--- config.mk ---
export PLATFORM = asap7
export DESIGN_NAME = numpad_emulator
export DESIGN_NICKNAME = d
export VERILOG_FILES = /design/src/rtl/numpad_emulator.sv
export SDC_FILE = /design/constraint.sdc
export NUM_CORES = 1
export LEC_CHECK = 0
export BUFFER_PORTS_ARGS = -buffer_cell BUFx4_ASAP7_75t_R
export CAP_MARGIN = 15
export CELL_PAD_IN_SITES_DETAIL_PLACEMENT = 0
export CELL_PAD_IN_SITES_GLOBAL_PLACEMENT = 2
export CORE_MARGIN = 2.5
export CORE_UTILIZATION = 30
export CORNER = BC
export DETAILED_ROUTE_END_ITERATION = 8
export GPL_TIMING_DRIVEN = 1
export PLACE_DENSITY_LB_ADDON = 0.08
export SLEW_MARGIN = 0
export SYNTH_ARGS = -nofsm -noshare
export SYNTH_HDL_FRONTEND = slang
export SYNTH_SLANG_ARGS = --single-unit
--- constraint.sdc ---
# times in ps, capacitances in fF
create_clock -name clock -period 350 [get_ports clock]
set_clock_uncertainty 5 [all_clocks]
set_input_delay 70 -clock clock [delete_from_list [all_inputs] [get_ports clock]]
set_output_delay 70 -clock clock [all_outputs]
set_load 3 [all_outputs]
--- src/rtl/numpad_emulator.sv ---
// 4x4 keypad model: turns valid/ready key-press commands into active-low row
// responses to the scanner's column strobes. Define NUMPAD_EMULATOR_BOUNCE_EN to model contact bounce.
module numpad_emulator #(
    parameter int HOLD_SCANS     = 8,
    parameter int GAP_SCANS      = 8,
    parameter int TIMEOUT_CYCLES = 65536
) (
    input  logic       clock,
    input  logic       reset_n,
    input  logic [3:0] columns,
    output logic [3:0] rows,
    input  logic       key_valid,
    input  logic [3:0] key_code,
    output logic       key_ready,
    output logic       busy,
    output logic       done,
    output logic       timeout
);

    localparam int CMAX = (HOLD_SCANS > GAP_SCANS) ? HOLD_SCANS : GAP_SCANS;
    localparam int CW   = $clog2(CMAX + 1);
    localparam int TW   = $clog2(TIMEOUT_CYCLES + 1);

    typedef enum logic [2:0] {
        IDLE,
`ifdef NUMPAD_EMULATOR_BOUNCE_EN
        BOUNCE,
`endif
        PRESS,
        GAP,
        DONE
    } state_t;

    state_t        state, state_n;
    logic [3:0]    sync1, cs, cs_d;
    logic [1:0]    col, col_n, row, row_n;
    logic [CW-1:0] cnt, cnt_n, cnt_inc;
    logic [TW-1:0] tcnt, tcnt_n;
    logic          closed, closed_n;
    logic          timeout_q, timeout_n;
    logic [3:0]    rows_n;
    logic          accept, act, cs_ok, active, tmo_hit;
`ifdef NUMPAD_EMULATOR_BOUNCE_EN
    logic [1:0]    bcnt, bcnt_n;
`endif

    assign accept    = key_valid && (state == IDLE);
    assign act       = cs_d[col] && !cs[col];
    assign cnt_inc   = (cnt == CW'(CMAX)) ? cnt : cnt + 1'b1;
    assign key_ready = (state == IDLE);
    assign busy      = (state != IDLE);
    assign done      = (state == DONE);
    assign timeout   = timeout_q;

    always_comb begin
        case (cs)
            4'b1110, 4'b1101, 4'b1011, 4'b0111: cs_ok = 1'b1;
            default:                            cs_ok = 1'b0;
        endcase
    end

    always_comb begin
        active = (state == PRESS) || (state == GAP);
`ifdef NUMPAD_EMULATOR_BOUNCE_EN
        if (state == BOUNCE) active = 1'b1;
`endif
    end

    // Any activation counts as column activity, so it wins over an expiring timer.
    assign tmo_hit = active && !act && (tcnt == TW'(TIMEOUT_CYCLES - 1));

    always_comb begin
        state_n   = state;
        cnt_n     = cnt;
        tcnt_n    = tcnt;
        closed_n  = closed;
        timeout_n = 1'b0;
        col_n     = col;
        row_n     = row;
`ifdef NUMPAD_EMULATOR_BOUNCE_EN
        bcnt_n    = bcnt;
`endif
        if (active) begin
            if (act)
                tcnt_n = '0;
            else if (tcnt != TW'(TIMEOUT_CYCLES - 1))
                tcnt_n = tcnt + 1'b1;
        end
        case (state)
            IDLE: begin
                if (accept) begin
                    col_n  = key_code[3:2];
                    row_n  = key_code[1:0];
                    cnt_n  = '0;
                    tcnt_n = '0;
`ifdef NUMPAD_EMULATOR_BOUNCE_EN
                    state_n  = BOUNCE;
                    bcnt_n   = '0;
                    closed_n = 1'b0;
`else
                    state_n  = PRESS;
                    closed_n = 1'b1;
`endif
                end
            end
`ifdef NUMPAD_EMULATOR_BOUNCE_EN
            // Contact alternates closed/open/closed; the 4th activation is PRESS activation 1.
            BOUNCE: begin
                if (act) begin
                    if (bcnt == 2'd3) begin
                        state_n  = PRESS;
                        cnt_n    = CW'(1);
                        closed_n = 1'b1;
                    end else begin
                        bcnt_n   = bcnt + 1'b1;
                        closed_n = ~bcnt[0];
                    end
                end
            end
`endif
            PRESS: begin
                if (act) begin
                    if (cnt_inc >= CW'(HOLD_SCANS)) begin
                        state_n = GAP;
                        cnt_n   = '0;
                    end else begin
                        cnt_n   = cnt_inc;
                    end
                end
            end
            // The contact stays closed until the first GAP activation so the
            // final hold activation keeps its whole column window.
            GAP: begin
                if (act) begin
                    closed_n = 1'b0;
                    if (cnt_inc >= CW'(GAP_SCANS)) begin
                        state_n = DONE;
                        cnt_n   = '0;
                    end else begin
                        cnt_n   = cnt_inc;
                    end
                end
            end
            DONE: begin
                state_n  = IDLE;
                closed_n = 1'b0;
                tcnt_n   = '0;
            end
            default: begin
                state_n  = IDLE;
                closed_n = 1'b0;
            end
        endcase
        if (tmo_hit) begin
            state_n   = IDLE;
            closed_n  = 1'b0;
            timeout_n = 1'b1;
            cnt_n     = '0;
            tcnt_n    = '0;
        end
    end

    always_comb begin
        rows_n = 4'b1111;
        if (closed_n && cs_ok && !cs[col_n])
            rows_n = ~(4'b0001 << row_n);
    end

    always_ff @(posedge clock or negedge reset_n) begin
        if (!reset_n) begin
            state     <= IDLE;
            sync1     <= 4'b1111;
            cs        <= 4'b1111;
            cs_d      <= 4'b1111;
            col       <= '0;
            row       <= '0;
            cnt       <= '0;
            tcnt      <= '0;
            closed    <= 1'b0;
            timeout_q <= 1'b0;
            rows      <= 4'b1111;
`ifdef NUMPAD_EMULATOR_BOUNCE_EN
            bcnt      <= '0;
`endif
        end else begin
            state     <= state_n;
            sync1     <= columns;
            cs        <= sync1;
            cs_d      <= cs;
            col       <= col_n;
            row       <= row_n;
            cnt       <= cnt_n;
            tcnt      <= tcnt_n;
            closed    <= closed_n;
            timeout_q <= timeout_n;
            rows      <= rows_n;
`ifdef NUMPAD_EMULATOR_BOUNCE_EN
            bcnt      <= bcnt_n;
`endif
        end
    end

endmodule

==> impl_results.md, run 1 <==
* WL M3 at 300 um
* Initial DRT Pass Iterations at 2
* Worst hold slack at 24.58 ps
* P_sw at 0.2437 mW
* Sw Ratio at 42.93%
* Fmax at 3770 MHz
* Largest net degree at the start of global routing at 45
* Period minus WS final at 265.2 ps
* Status: finished, final reports clean
* Routed wl M4 at 33 um
* Rows at 38
* Die W at 15.48 um
* Clock power share at 18.8%
* Initial core utilization at 30.82%
* Kind of critical path: flip-flop to output pin
* Port bufs at 18
* Gr usage total at 3.227%
* Hold path depth at 1
* Number of setup buffers added after CTS at 0
* Vias in the first global route at 1970
* Crit path DAT at 190 ps
* DR iter-0 viols at 69
* Final net count at 294
* Final setup violating endpoints at 0
* FF-to-FF setup slack at 88 ps
* Seq/Total Area, Yosys at 50.62%
* Avg Cell Area, Syn at 0.1498 um2
* Synth Cell Area at 32.95 um2
* Inserted Clock Buffers at 5
* Startpoint types: flip-flop
* Critical path endpoint category: output pin
* TritonCTS clock tree: built
* Max-cap viol count at 0
* Mapped Cells at 220
* Ports at 19
* Total routed wirelength at 623 um
* H-tree depth at 2
* Skew-Pair Late Insertion Delay at 41 ps
* RePlAce Congestion at 0.5324
* Routed vias at 2115
* WL/cell at 1.731 um
* # DRC at 0
* First-pass GRT wire length at 1005 um
* Clk slew on worst S/H paths at 30 ps
* Share of cells above drive strength 1 at 23.24%
* Warnings, synthesis at 1
* Post_cts resized at 0
* Antenna cells at 0
* Pwr Density at 14540 nW/um2
* Leakage Power at 18.00 nW
* Slew Viols, Final at 0
* Full die area at 239.6 um2
* Peak VDD IR at 3.423 mV
* Worst Path Required at 275 ps
* TNS Setup at 0 ps
* Count of different cell masters after synthesis at 33
* Gate power share at 42.9%
* Slew margin rel. at 70.39%
* Routed Antenna Nets at 0
* Max clock buf depth at 2
* Final period util at 75.78%
* Unrepaired setup endpoints after global routing: no
* Clk sinks at 44
* Yosys reg bits at 44
* Core area at 106.9 um2
* WL M2 at 264 um
* Clk root buf: BUFx2
* Area growth syn-to-layout at 18.49%
* R2r worst-path depth at 6
* Hold_buf cts at 0
* Vias/cell at 5.875
* Hold Vio Cnt, Final at 0
* Fillcell total at 562
* Grt total ovfl at 0
* DIE HEIGHT at 15.48 um
* Post-DP HPWL at 448.9 um
* Worst Hold Class: input pin to flip-flop
* Seq pwr share at 38.3%
* Slew @ Worst Pin at 94.74 ps
* Cell Int Power at 0.3240 mW
* Critical path peak fanout at 10
## sequential cells by signal, summed over array words and instances (netlist names)
register and cells:
sync1 4, state 2, cs_d 4, cs 4
rows 4, timeout 1, cnt 3, closed 1
row 2, col 2, tcnt 17
## critical path, cell delays in order (launching register included)
cell and delay (ps):
DFFASRHQNx1 79, NAND2x1 33, INVx1 13, BUFx4 23
## cell type report
cell class / count / area, um2 / share of cell area [%]
timing repair buffer: 18 / 1.837 / 4.705
sequential: 44 / 16.68 / 42.72
tap: 76 / 2.216 / 5.676
inverter: 39 / 1.735 / 4.444
tie: 44 / 1.925 / 4.929
multi-input combinational: 131 / 13.91 / 35.62
clock inverter: 1 / 0.07290 / 0.1867
clock buffer: 7 / 0.6707 / 1.718
## stage by stage
stage	total power [mW]	cells	util (%)	area [um2]	setup WS (ps)
6_report	0.5677	360	36.51	39.05	84.78
5_1_grt	0.5947	360	36.51	39.05	72.51
4_1_cts	0.5747	360	36.51	39.05	80.61
3_5_place_dp	0.4679	352	35.82	38.30	90.42
3_3_place_gp	0.4696	352	35.82	38.30	88.51
2_1_floorplan	0.4326	263	-	34.83	119.0
## path summary, 6_finish.rpt
path	endpoint	from
max in group asynchronous	cs[3]	reset_n
hold / removal	sync1[1]	columns[1]
min in group asynchronous	tcnt[10]	reset_n
hold reg to reg	cs[2]	sync1[2]
setup / recovery	key_ready	state[1]
setup reg to reg	rows[0]	state[0]
## layer usage
layer | GRT usage (%) | vias to the layer above | share of wire (%)
M7 | 0 | - | 0
M6 | 0 | 0 | 0
M5 | 1.312 | 0 | 3.9
M4 | 1.225 | 19 | 5.3
M3 | 6.016 | 54 | 48
M2 | 7.243 | 1216 | 42
M1 | - | 826 | -
## power groups by stage
stage	Clock [mW]	Combinational [mW]	Sequential, mW
detailed placement	0	0.246	0.222
CTS	0.111	0.246	0.218
global route	0.116	0.258	0.221
finish	0.107	0.244	0.217
global placement	0	0.246	0.223
floorplan	0	0.224	0.209
## synthesized netlist by cell type
master	number	area share, %
DFFASRHQNx1	44	51
INVx1	37	4.9
OR4x1	14	4.3
AND2x2	13	3.5
AND3x1	12	3.2
NAND2x1	12	3.2
OR3x1	11	2.9
AO21x1	10	2.7
AND4x1	9	2.8
NOR2x1	7	1.9
OAI21x1	5	1.8
XOR2x2	5	2.4
AOI21x1	4	1.4
OR2x2	4	1.1
OR3x2	4	1.2
AOI211x1	3	1.6
BUFx6f	3	1.3
OR5x1	3	1.1
BUFx2	2	0.44
INVx2	2	0.35
OA211x2	2	0.71
OA21x2	2	0.62
XNOR2x2	2	0.97
AND4x2	1	0.35
AND5x2	1	0.88
AO221x1	1	0.44
AO31x2	1	0.71
AO32x1	1	0.35
AOI22x1	1	0.44
NAND2x2	1	0.44
NAND3x2	1	0.88
OA22x2	1	0.44
TIEHIx1	1	0.13
## cell families (layout without fill, tap and decap cells)
| family | count (synthesis) | in the layout | synth area share (%) |
|---|---|---|---|
| AO/OA/AOI/OAI | 31 | 31 | 11.15 |
| buffers and inverters | 44 | 65 | 7.035 |
| flip-flops | 44 | 44 | 50.62 |
| other | 1 | 44 | 0.1327 |
| AND/OR/NAND/NOR | 93 | 93 | 27.65 |
| XOR/XNOR | 7 | 7 | 3.407 |
## cell usage in the layout, fill, tap and decap left out, types with 2 or more instances in the layout
master / netlist / layout
AND3x1: 12 / 12
AOI21x1: 4 / 4
OR3x1: 11 / 11
AND2x2: 13 / 13
OR3x2: 4 / 4
DFFASRHQNx1: 44 / 44
BUFx2: 2 / 6
TIEHIx1: 1 / 44
INVx2: 2 / 2
NOR2x1: 7 / 7
AND4x1: 9 / 9
OR5x1: 3 / 3
NAND2x1: 12 / 12
XOR2x2: 5 / 5
OA211x2: 2 / 2
OA21x2: 2 / 2
AOI211x1: 3 / 3
INVx1: 37 / 37
BUFx4: 0 / 18
AO21x1: 10 / 10
OR4x1: 14 / 14
OAI21x1: 5 / 5
XNOR2x2: 2 / 2
OR2x2: 4 / 4
Note: power is estimated with default switching activity, not from simulation.
==> inputs of run 2 (changes only) <==
--- a/config.mk
+++ b/config.mk
@@ -5,6 +5,7 @@
 export SDC_FILE = /design/constraint.sdc
 export NUM_CORES = 1
 export LEC_CHECK = 0
+export ABC_AREA = 1
 export BUFFER_PORTS_ARGS = -buffer_cell BUFx4_ASAP7_75t_R
 export CAP_MARGIN = 15
 export CELL_PAD_IN_SITES_DETAIL_PLACEMENT = 0
==> constraint.sdc (replaced) <==
# times in ps, capacitances in fF
create_clock -name clock -period 250 [get_ports clock]
set_clock_uncertainty 5 [all_clocks]
set_input_delay 50 -clock clock [delete_from_list [all_inputs] [get_ports clock]]
set_output_delay 50 -clock clock [all_outputs]
set_load 3 [all_outputs]
==> impl_results.md, run 2 <==
* Post-layout util at 37.83% (+1.3 points)
* Pwr Density at 23990 nW/um2 (+65%)
* Finished Layout Cells at 434 (+21%)
* Max FFs per register at 17 (unchanged)
* Dominant register cell in the synthesized netlist: DFFASRHQNx1
* Reg area at 16.68 um2 (unchanged)
* Commonest cells in the netlist: INVx1, DFFASRHQNx1, NOR2x1
* Slowest stage delay, CP at 60 ps (-19 ps)
* Total routed wirelength at 698 um (+12%)
* H-tree depth at 2 (unchanged)
* Warnings, synthesis at 1 (unchanged)
* # DRC at 0 (unchanged)
* Clk slew on worst S/H paths at 21 ps (-9 ps)
* Mapped Cells at 272 (+24%)
* Max-cap viol count at 0 (unchanged)
* Slew Viols, Final at 0 (unchanged)
* Vias in the first global route at 2251 (+14%)
* Largest net degree at the start of global routing at 45 (unchanged)
* Fillcell total at 639 (+14%)
* Seq pwr share at 26.6% (-12 points)
* Final setup violating endpoints at 0 (unchanged)
* Gate power share at 58.2% (+15 points)
* TNS Setup at 0 ps (unchanged)
* Slew margin rel. at 66.42% (-4.0 points)
* Skew-Pair Late Insertion Delay at 44 ps (+3 ps)
* Inserted Clock Buffers at 5 (unchanged)
* Post-DP HPWL at 550.3 um (+23%)
* Full die area at 260.4 um2 (+8.7%)
* Status: finished, final reports clean
* Multi-input logic area at 17.57 um2 (+26%)
* Cell Int Power at 0.5499 mW (+70%)
* Largest area contributor in the synthesized netlist: DFFASRHQNx1
* Area growth syn-to-layout at 21.50%
* DP Worst Slack at 10.43 ps (-80.00 ps)
* Avg Cell Area, Syn at 0.1368 um2 (-8.6%)
* WL/cell at 1.608 um (-7.1%)
* Worst hold slack at 2.281 ps (-22.29 ps)
* Async set-reset flop share out of synthesis at 100.0% (unchanged)
* Worst Path Required at 195 ps (-80 ps)
* Worst Hold Class: input pin to flip-flop
* Startpoint types: flip-flop
* Critical path endpoint category: output pin
* Unrepaired setup endpoints after global routing: no
* Worst path slowest cell: DFFASRHQNx1
* Ports at 19 (unchanged)
* Clk root buf: BUFx4
* Slew @ Worst Pin at 107.4 ps (+12.71 ps)
* Rows at 40 (+5.3%)
* Vias/cell at 5.442 (-7.4%)
* Count of different cell masters after synthesis at 30 (-9.1%)
* Top post-synthesis cells by area: DFFASRHQNx1, NOR2x1, NAND2x1
* Grt total ovfl at 0 (unchanged)
* Critical path, cell by cell: NAND2x2 > BUFx3 > BUFx3 > BUFx4
* Core area at 119.6 um2 (+12%)
* Final Cell Area at 45.23 um2 (+16%)
* FF-to-FF setup slack at 12 ps (-77 ps)
* Commonest non-fill, non-tap cell in the layout: INVx1
* Crit path max-delay family: flip-flops
* Placed Cells incl. Taps at 421 (+20%)
* Crit path DAT at 184 ps (-6 ps)
* Initial DRT Pass Iterations at 3 (+1)
* Kind of critical path: flip-flop to output pin
* DIE HEIGHT at 16.14 um (+4.3%)
* Worst path depth at 4 (+1)
* Final period util at 95.57%
* Hold path depth at 1 (unchanged)
* Most frequent cells in the layout: INVx1, DFFASRHQNx1, TIEHIx1
* Seq/Total Area, Yosys at 44.81% (-5.8 points)
* Clock power share at 15.3% (-3.5 points)
* Period minus WS final at 238.9 ps
* DR iter-0 viols at 24 (-65%)
* Antenna cells at 0 (unchanged)
* TritonCTS clock tree: built
* Routed Antenna Nets at 0 (unchanged)
* Leakage Power at 20.80 nW (+16%)
* Top cell by count, worst path: BUFx3
* Design Power at 1.085 mW (+91%)
* Top-area cell type share of the netlist area at 44.81% (-5.8 points)
* Top-count cell post-synth: INVx1
* P_sw at 0.5351 mW (+120%)
* Die W at 16.14 um (+4.3%)
* Critical path peak fanout at 5 (-5)
* Synth Cell Area at 37.22 um2 (+13%)
* Initial core utilization at 31.13% (+0.32 points)
* Port bufs at 18 (unchanged)
* WP buf/inv at 3 (+1)
* RePlAce Congestion at 0.5287 (-0.69%)
* First-pass GRT wire length at 1151 um (+15%)
* Clk sinks at 44 (unchanged)
* Post_cts resized at 0 (unchanged)
* Yosys reg bits at 44 (unchanged)
* Peak VDD IR at 9.643 mV (+180%)
* Hold Vio Cnt, Final at 0 (unchanged)
* Fmax at 4185 MHz
* Max clock buf depth at 2 (unchanged)
* R2r worst-path depth at 8 (+2)
* Top reg by flops: tcnt
* Gr usage total at 3.415% (+0.19 points)
* Share of cells above drive strength 1 at 20.06% (-3.2 points)
* Routed vias at 2362 (+12%)
* Post-DP Area at 43.96 um2 (+15%)
* Sw Ratio at 49.32% (+6.4 points)
* Final worst slack at 11.07 ps (-73.71 ps)
* Final net count at 364 (+24%)
==> run 2: cell types whose count changed in the layout (fill, tap and decap cells not counted), moves of 10 or more <==
cell     change
NOR2x1      +33
OR4x1       -12
OAI21x1     +18
NAND2x1     +24
INVx1       +13
AOI21x1     +12
OR3x1       -10
BUFx3       +15
==> run 2: power by group through the flow <==
stage / Combinational, mW / Clock [mW] / Sequential, mW
floorplan: 0.497 / 0 / 0.301
global placement: 0.623 / 0 / 0.297
detailed placement: 0.619 / 0 / 0.297
CTS: 0.621 / 0.172 / 0.290
global route: 0.669 / 0.178 / 0.291
finish: 0.631 / 0.166 / 0.288
==> run 2: per-layer routing <==
metal | wire length, um | global-route usage [%] | vias to the layer above
M1 | - | - | 955
M2 | 309 | 7.852 | 1330
M3 | 330 | 6.405 | 61
M4 | 38 | 1.370 | 16
M5 | 20 | 1.030 | 0
M6 | 0 | 0 | 0
M7 | 0 | 0 | -
==> run 2: cells by family after synthesis <==
family / count (synthesis) / synth area share, %
XOR/XNOR: 4 / 1.723
buffers and inverters: 58 / 7.873
flip-flops: 44 / 44.81
AND/OR/NAND/NOR: 114 / 29.69
AO/OA/AOI/OAI: 51 / 15.79
other: 1 / 0.1175
==> run 2: area by class of cell <==
cell class                      instances  area share [%]
Clock inverter                          2          0.3868
Clock buffer                            6           1.515
Tie cell                               44           4.255
Multi-Input combinational cell        169           38.85
Inverter                               54           5.674
Tap cell                               80           5.158
Sequential cell                        44           36.88
Timing Repair Buffer                   35           7.286
==> run 2: final timing paths <==
path | start | end
worst max-delay path | state[1] | busy
worst min-delay path | columns[1] | sync1[1]
worst max register to register | tcnt[6] | tcnt[10]
worst min register to register | sync1[1] | cs[1]
max in group asynchronous | reset_n | cs_d[3]
min in group asynchronous | reset_n | tcnt[5]
==> run 2: what timing repair did <==
item	in CTS	in global routing
setup endpoints to repair	0	4
setup buffers	0	3
hold endpoints to repair	0	2
hold buffers	0	2
==> inputs of run 3 (changes only) <==
--- a/config.mk
+++ b/config.mk
@@ -8,8 +8,6 @@
 export ABC_AREA = 1
 export BUFFER_PORTS_ARGS = -buffer_cell BUFx4_ASAP7_75t_R
 export CAP_MARGIN = 15
-export CELL_PAD_IN_SITES_DETAIL_PLACEMENT = 0
-export CELL_PAD_IN_SITES_GLOBAL_PLACEMENT = 2
 export CORE_MARGIN = 2.5
 export CORE_UTILIZATION = 30
 export CORNER = BC
==> impl_results.md, run 3 (synthesis gave the netlist of run 2 again) <==
* Clk sinks at 44 (unchanged)
* Critical path peak fanout at 6 (+1)
* Post-DP Area at 43.87 um2 (-0.20%)
* Leakage Power at 20.62 nW (-0.90%)
* Skew-Pair Late Insertion Delay at 44 ps (about the same)
* Core area at 119.6 um2 (unchanged)
* Initial DRT Pass Iterations at 3 (unchanged)
* WP buf/inv at 3 (unchanged)
* Routed wl M4 at 42 um (+11%)
* Final Cell Area at 45.17 um2 (-0.13%)
* Initial core utilization at 31.13% (unchanged)
* Placed Cells incl. Taps at 420 (-0.24%)
* Unrepaired setup endpoints after global routing: no
* Peak VDD IR at 7.057 mV (-27%)
* Kind of critical path: flip-flop to flip-flop
* Worst Hold Class: input pin to flip-flop
* Hold path depth at 2 (+1)
* Max clock buf depth at 2 (unchanged)
* Slew Viols, Final at 0 (unchanged)
* Final net count at 364 (unchanged)
* Commonest non-fill, non-tap cell in the layout: INVx1
* Period minus WS final at 233.7 ps (-5.271 ps)
* Worst Path Required at 276 ps (+81 ps)
* Port bufs at 18 (unchanged)
* Inserted Clock Buffers at 5 (unchanged)
* Final period util at 93.46% (-2.1 points)
* Crit path DAT at 260 ps (+76 ps)
* R2r worst-path depth at 10 (+2)
* Share of cells above drive strength 1 at 20.34% (+0.28 points)
* Max FFs per register at 17 (unchanged)
* Full die area at 260.4 um2 (unchanged)
* Total routed wirelength at 683 um (-2.1%)
* WL M3 at 305 um (-7.6%)
* WL/cell at 1.574 um (-2.1%)
* Most frequent cells in the layout: INVx1, DFFASRHQNx1, TIEHIx1
* Clk root buf: BUFx4
* Slew @ Worst Pin at 95.94 ps (-11.51 ps)
* Worst flop-to-flop path endpoint: rows[0]
* Crit path max-delay family: simple AND/OR/NAND/NOR gates
* Slew margin rel. at 70.02% (+3.6 points)
* Slowest stage delay, CP at 55 ps (-5 ps)
* TNS Setup at 0 ps (unchanged)
* RR Startpoint: state[1]
* Critical path endpoint category: flip-flop
* Min-delay src: columns[0]
* # DRC at 0 (unchanged)
* Pwr Density at 23640 nW/um2 (-1.5%)
* DR iter-0 viols at 51 (+110%)
* Rows at 40 (unchanged)
* Status: finished, final reports clean
* Hold Vio Cnt, Final at 0 (unchanged)
* RePlAce Congestion at 0.5271 (-0.30%)
* Vias/cell at 5.336 (-1.9%)
* First-pass GRT wire length at 1115 um (-3.1%)
* Clk slew on worst S/H paths at 23 ps (about the same)
* Routed vias at 2316 (-1.9%)
* Gr usage total at 3.288% (-0.13 points)
* Post-DP HPWL at 529.5 um (-3.8%)
* Routed Antenna Nets at 0 (unchanged)
* CP Launch Point: state[1]
* Max-cap viol count at 0 (unchanged)
* FF-to-FF setup slack at 16 ps (+5 ps)
* Fmax at 4280 MHz (+2.3%)
* Critical path, cell by cell: NAND2x2 > INVx6 > NOR2x2 > INVx6 > AOI21x1 > BUFx3 > NAND2x1 > NAND2x1 > NOR2x2 > NAND3x1
* Area growth syn-to-layout at 21.35%
* Design Power at 1.068 mW (-1.6%)
* Grt total ovfl at 0 (unchanged)
* Largest net degree at the start of global routing at 45 (unchanged)
* Ports at 19 (unchanged)
* Top reg by flops: tcnt
* Worst path slowest cell: DFFASRHQNx1
* Antenna cells at 0 (unchanged)
* Startpoint types: flip-flop
* Hold endpoint: sync1[0]
* DIE HEIGHT at 16.14 um (unchanged)
* Die W at 16.14 um (unchanged)
* H-tree depth at 2 (unchanged)
* WL M2 at 322 um (+4.2%)
* Final setup violating endpoints at 0 (unchanged)
* Finished Layout Cells at 434 (unchanged)
* TritonCTS clock tree: built
* Vias in the first global route at 2151 (-4.4%)
[run 3: cell count changes in the layout (fill, tap and decap cells not counted)]
cell / delta
BUFx2: +2
BUFx3: -2
NOR2x1: -1
NOR2x2: +1
BUFx8: -1
INVx4: +1
[run 3: worst max path at each step]
stage	slack (ps)	end	cells after the start
6_report	16	rows[0]	10
3_3_place_gp	11	rows[1]	10
5_1_grt	2	rows[1]	10
2_1_floorplan	2	tcnt[6]	10
3_5_place_dp	10	rows[2]	10
4_1_cts	6	rows[2]	10
[run 3: metrics by stage]
| stage | hold slack [ps] | setup slack [ps] | utilization [%] |
|---|---|---|---|
| 3_5_place_dp | 26.29 | 10.10 | 36.70 |
| 3_3_place_gp | 26.22 | 10.90 | 36.70 |
| 2_1_floorplan | 19.21 | 2.425 | - |
| 4_1_cts | 0.8253 | 6.334 | 37.34 |
| 5_1_grt | 11.06 | 2.396 | 37.78 |
| 6_report | 13.46 | 16.35 | 37.78 |
[run 3: layout make-up]
type / instances / area [um2]
Clock inverter: 3 / 0.2624
Tap cell: 80 / 2.333
Sequential cell: 44 / 16.68
Inverter: 54 / 2.566
Timing Repair Buffer: 35 / 3.266
Clock buffer: 5 / 0.5103
Fill cell: 638 / 74.39
Tie cell: 44 / 1.925
Multi-Input combinational cell: 169 / 17.63
[run 3: report_power, final]
group / switching, mW / internal, mW / leakage [nW]
logic: 0.406 / 0.220 / 15.2
registers: 0.0323 / 0.255 / 4.88
clock network: 0.0981 / 0.0563 / 0.576
total: 0.537 / 0.531 / 20.6
[run 3: timing repair]
item,in CTS,in global routing
setup buffers,0,2
hold buffers,0,4
gates resized for setup,0,1
hold endpoints to repair,0,4
setup endpoints to repair,0,5
[run 3: metal layers]
layer / track usage (%) / part of all wire, %
M7: 0 / 0
M6: 0 / 0
M5: 0.8182 / 1.9
M4: 1.340 / 6.1
M3: 5.920 / 45
M2: 7.978 / 47
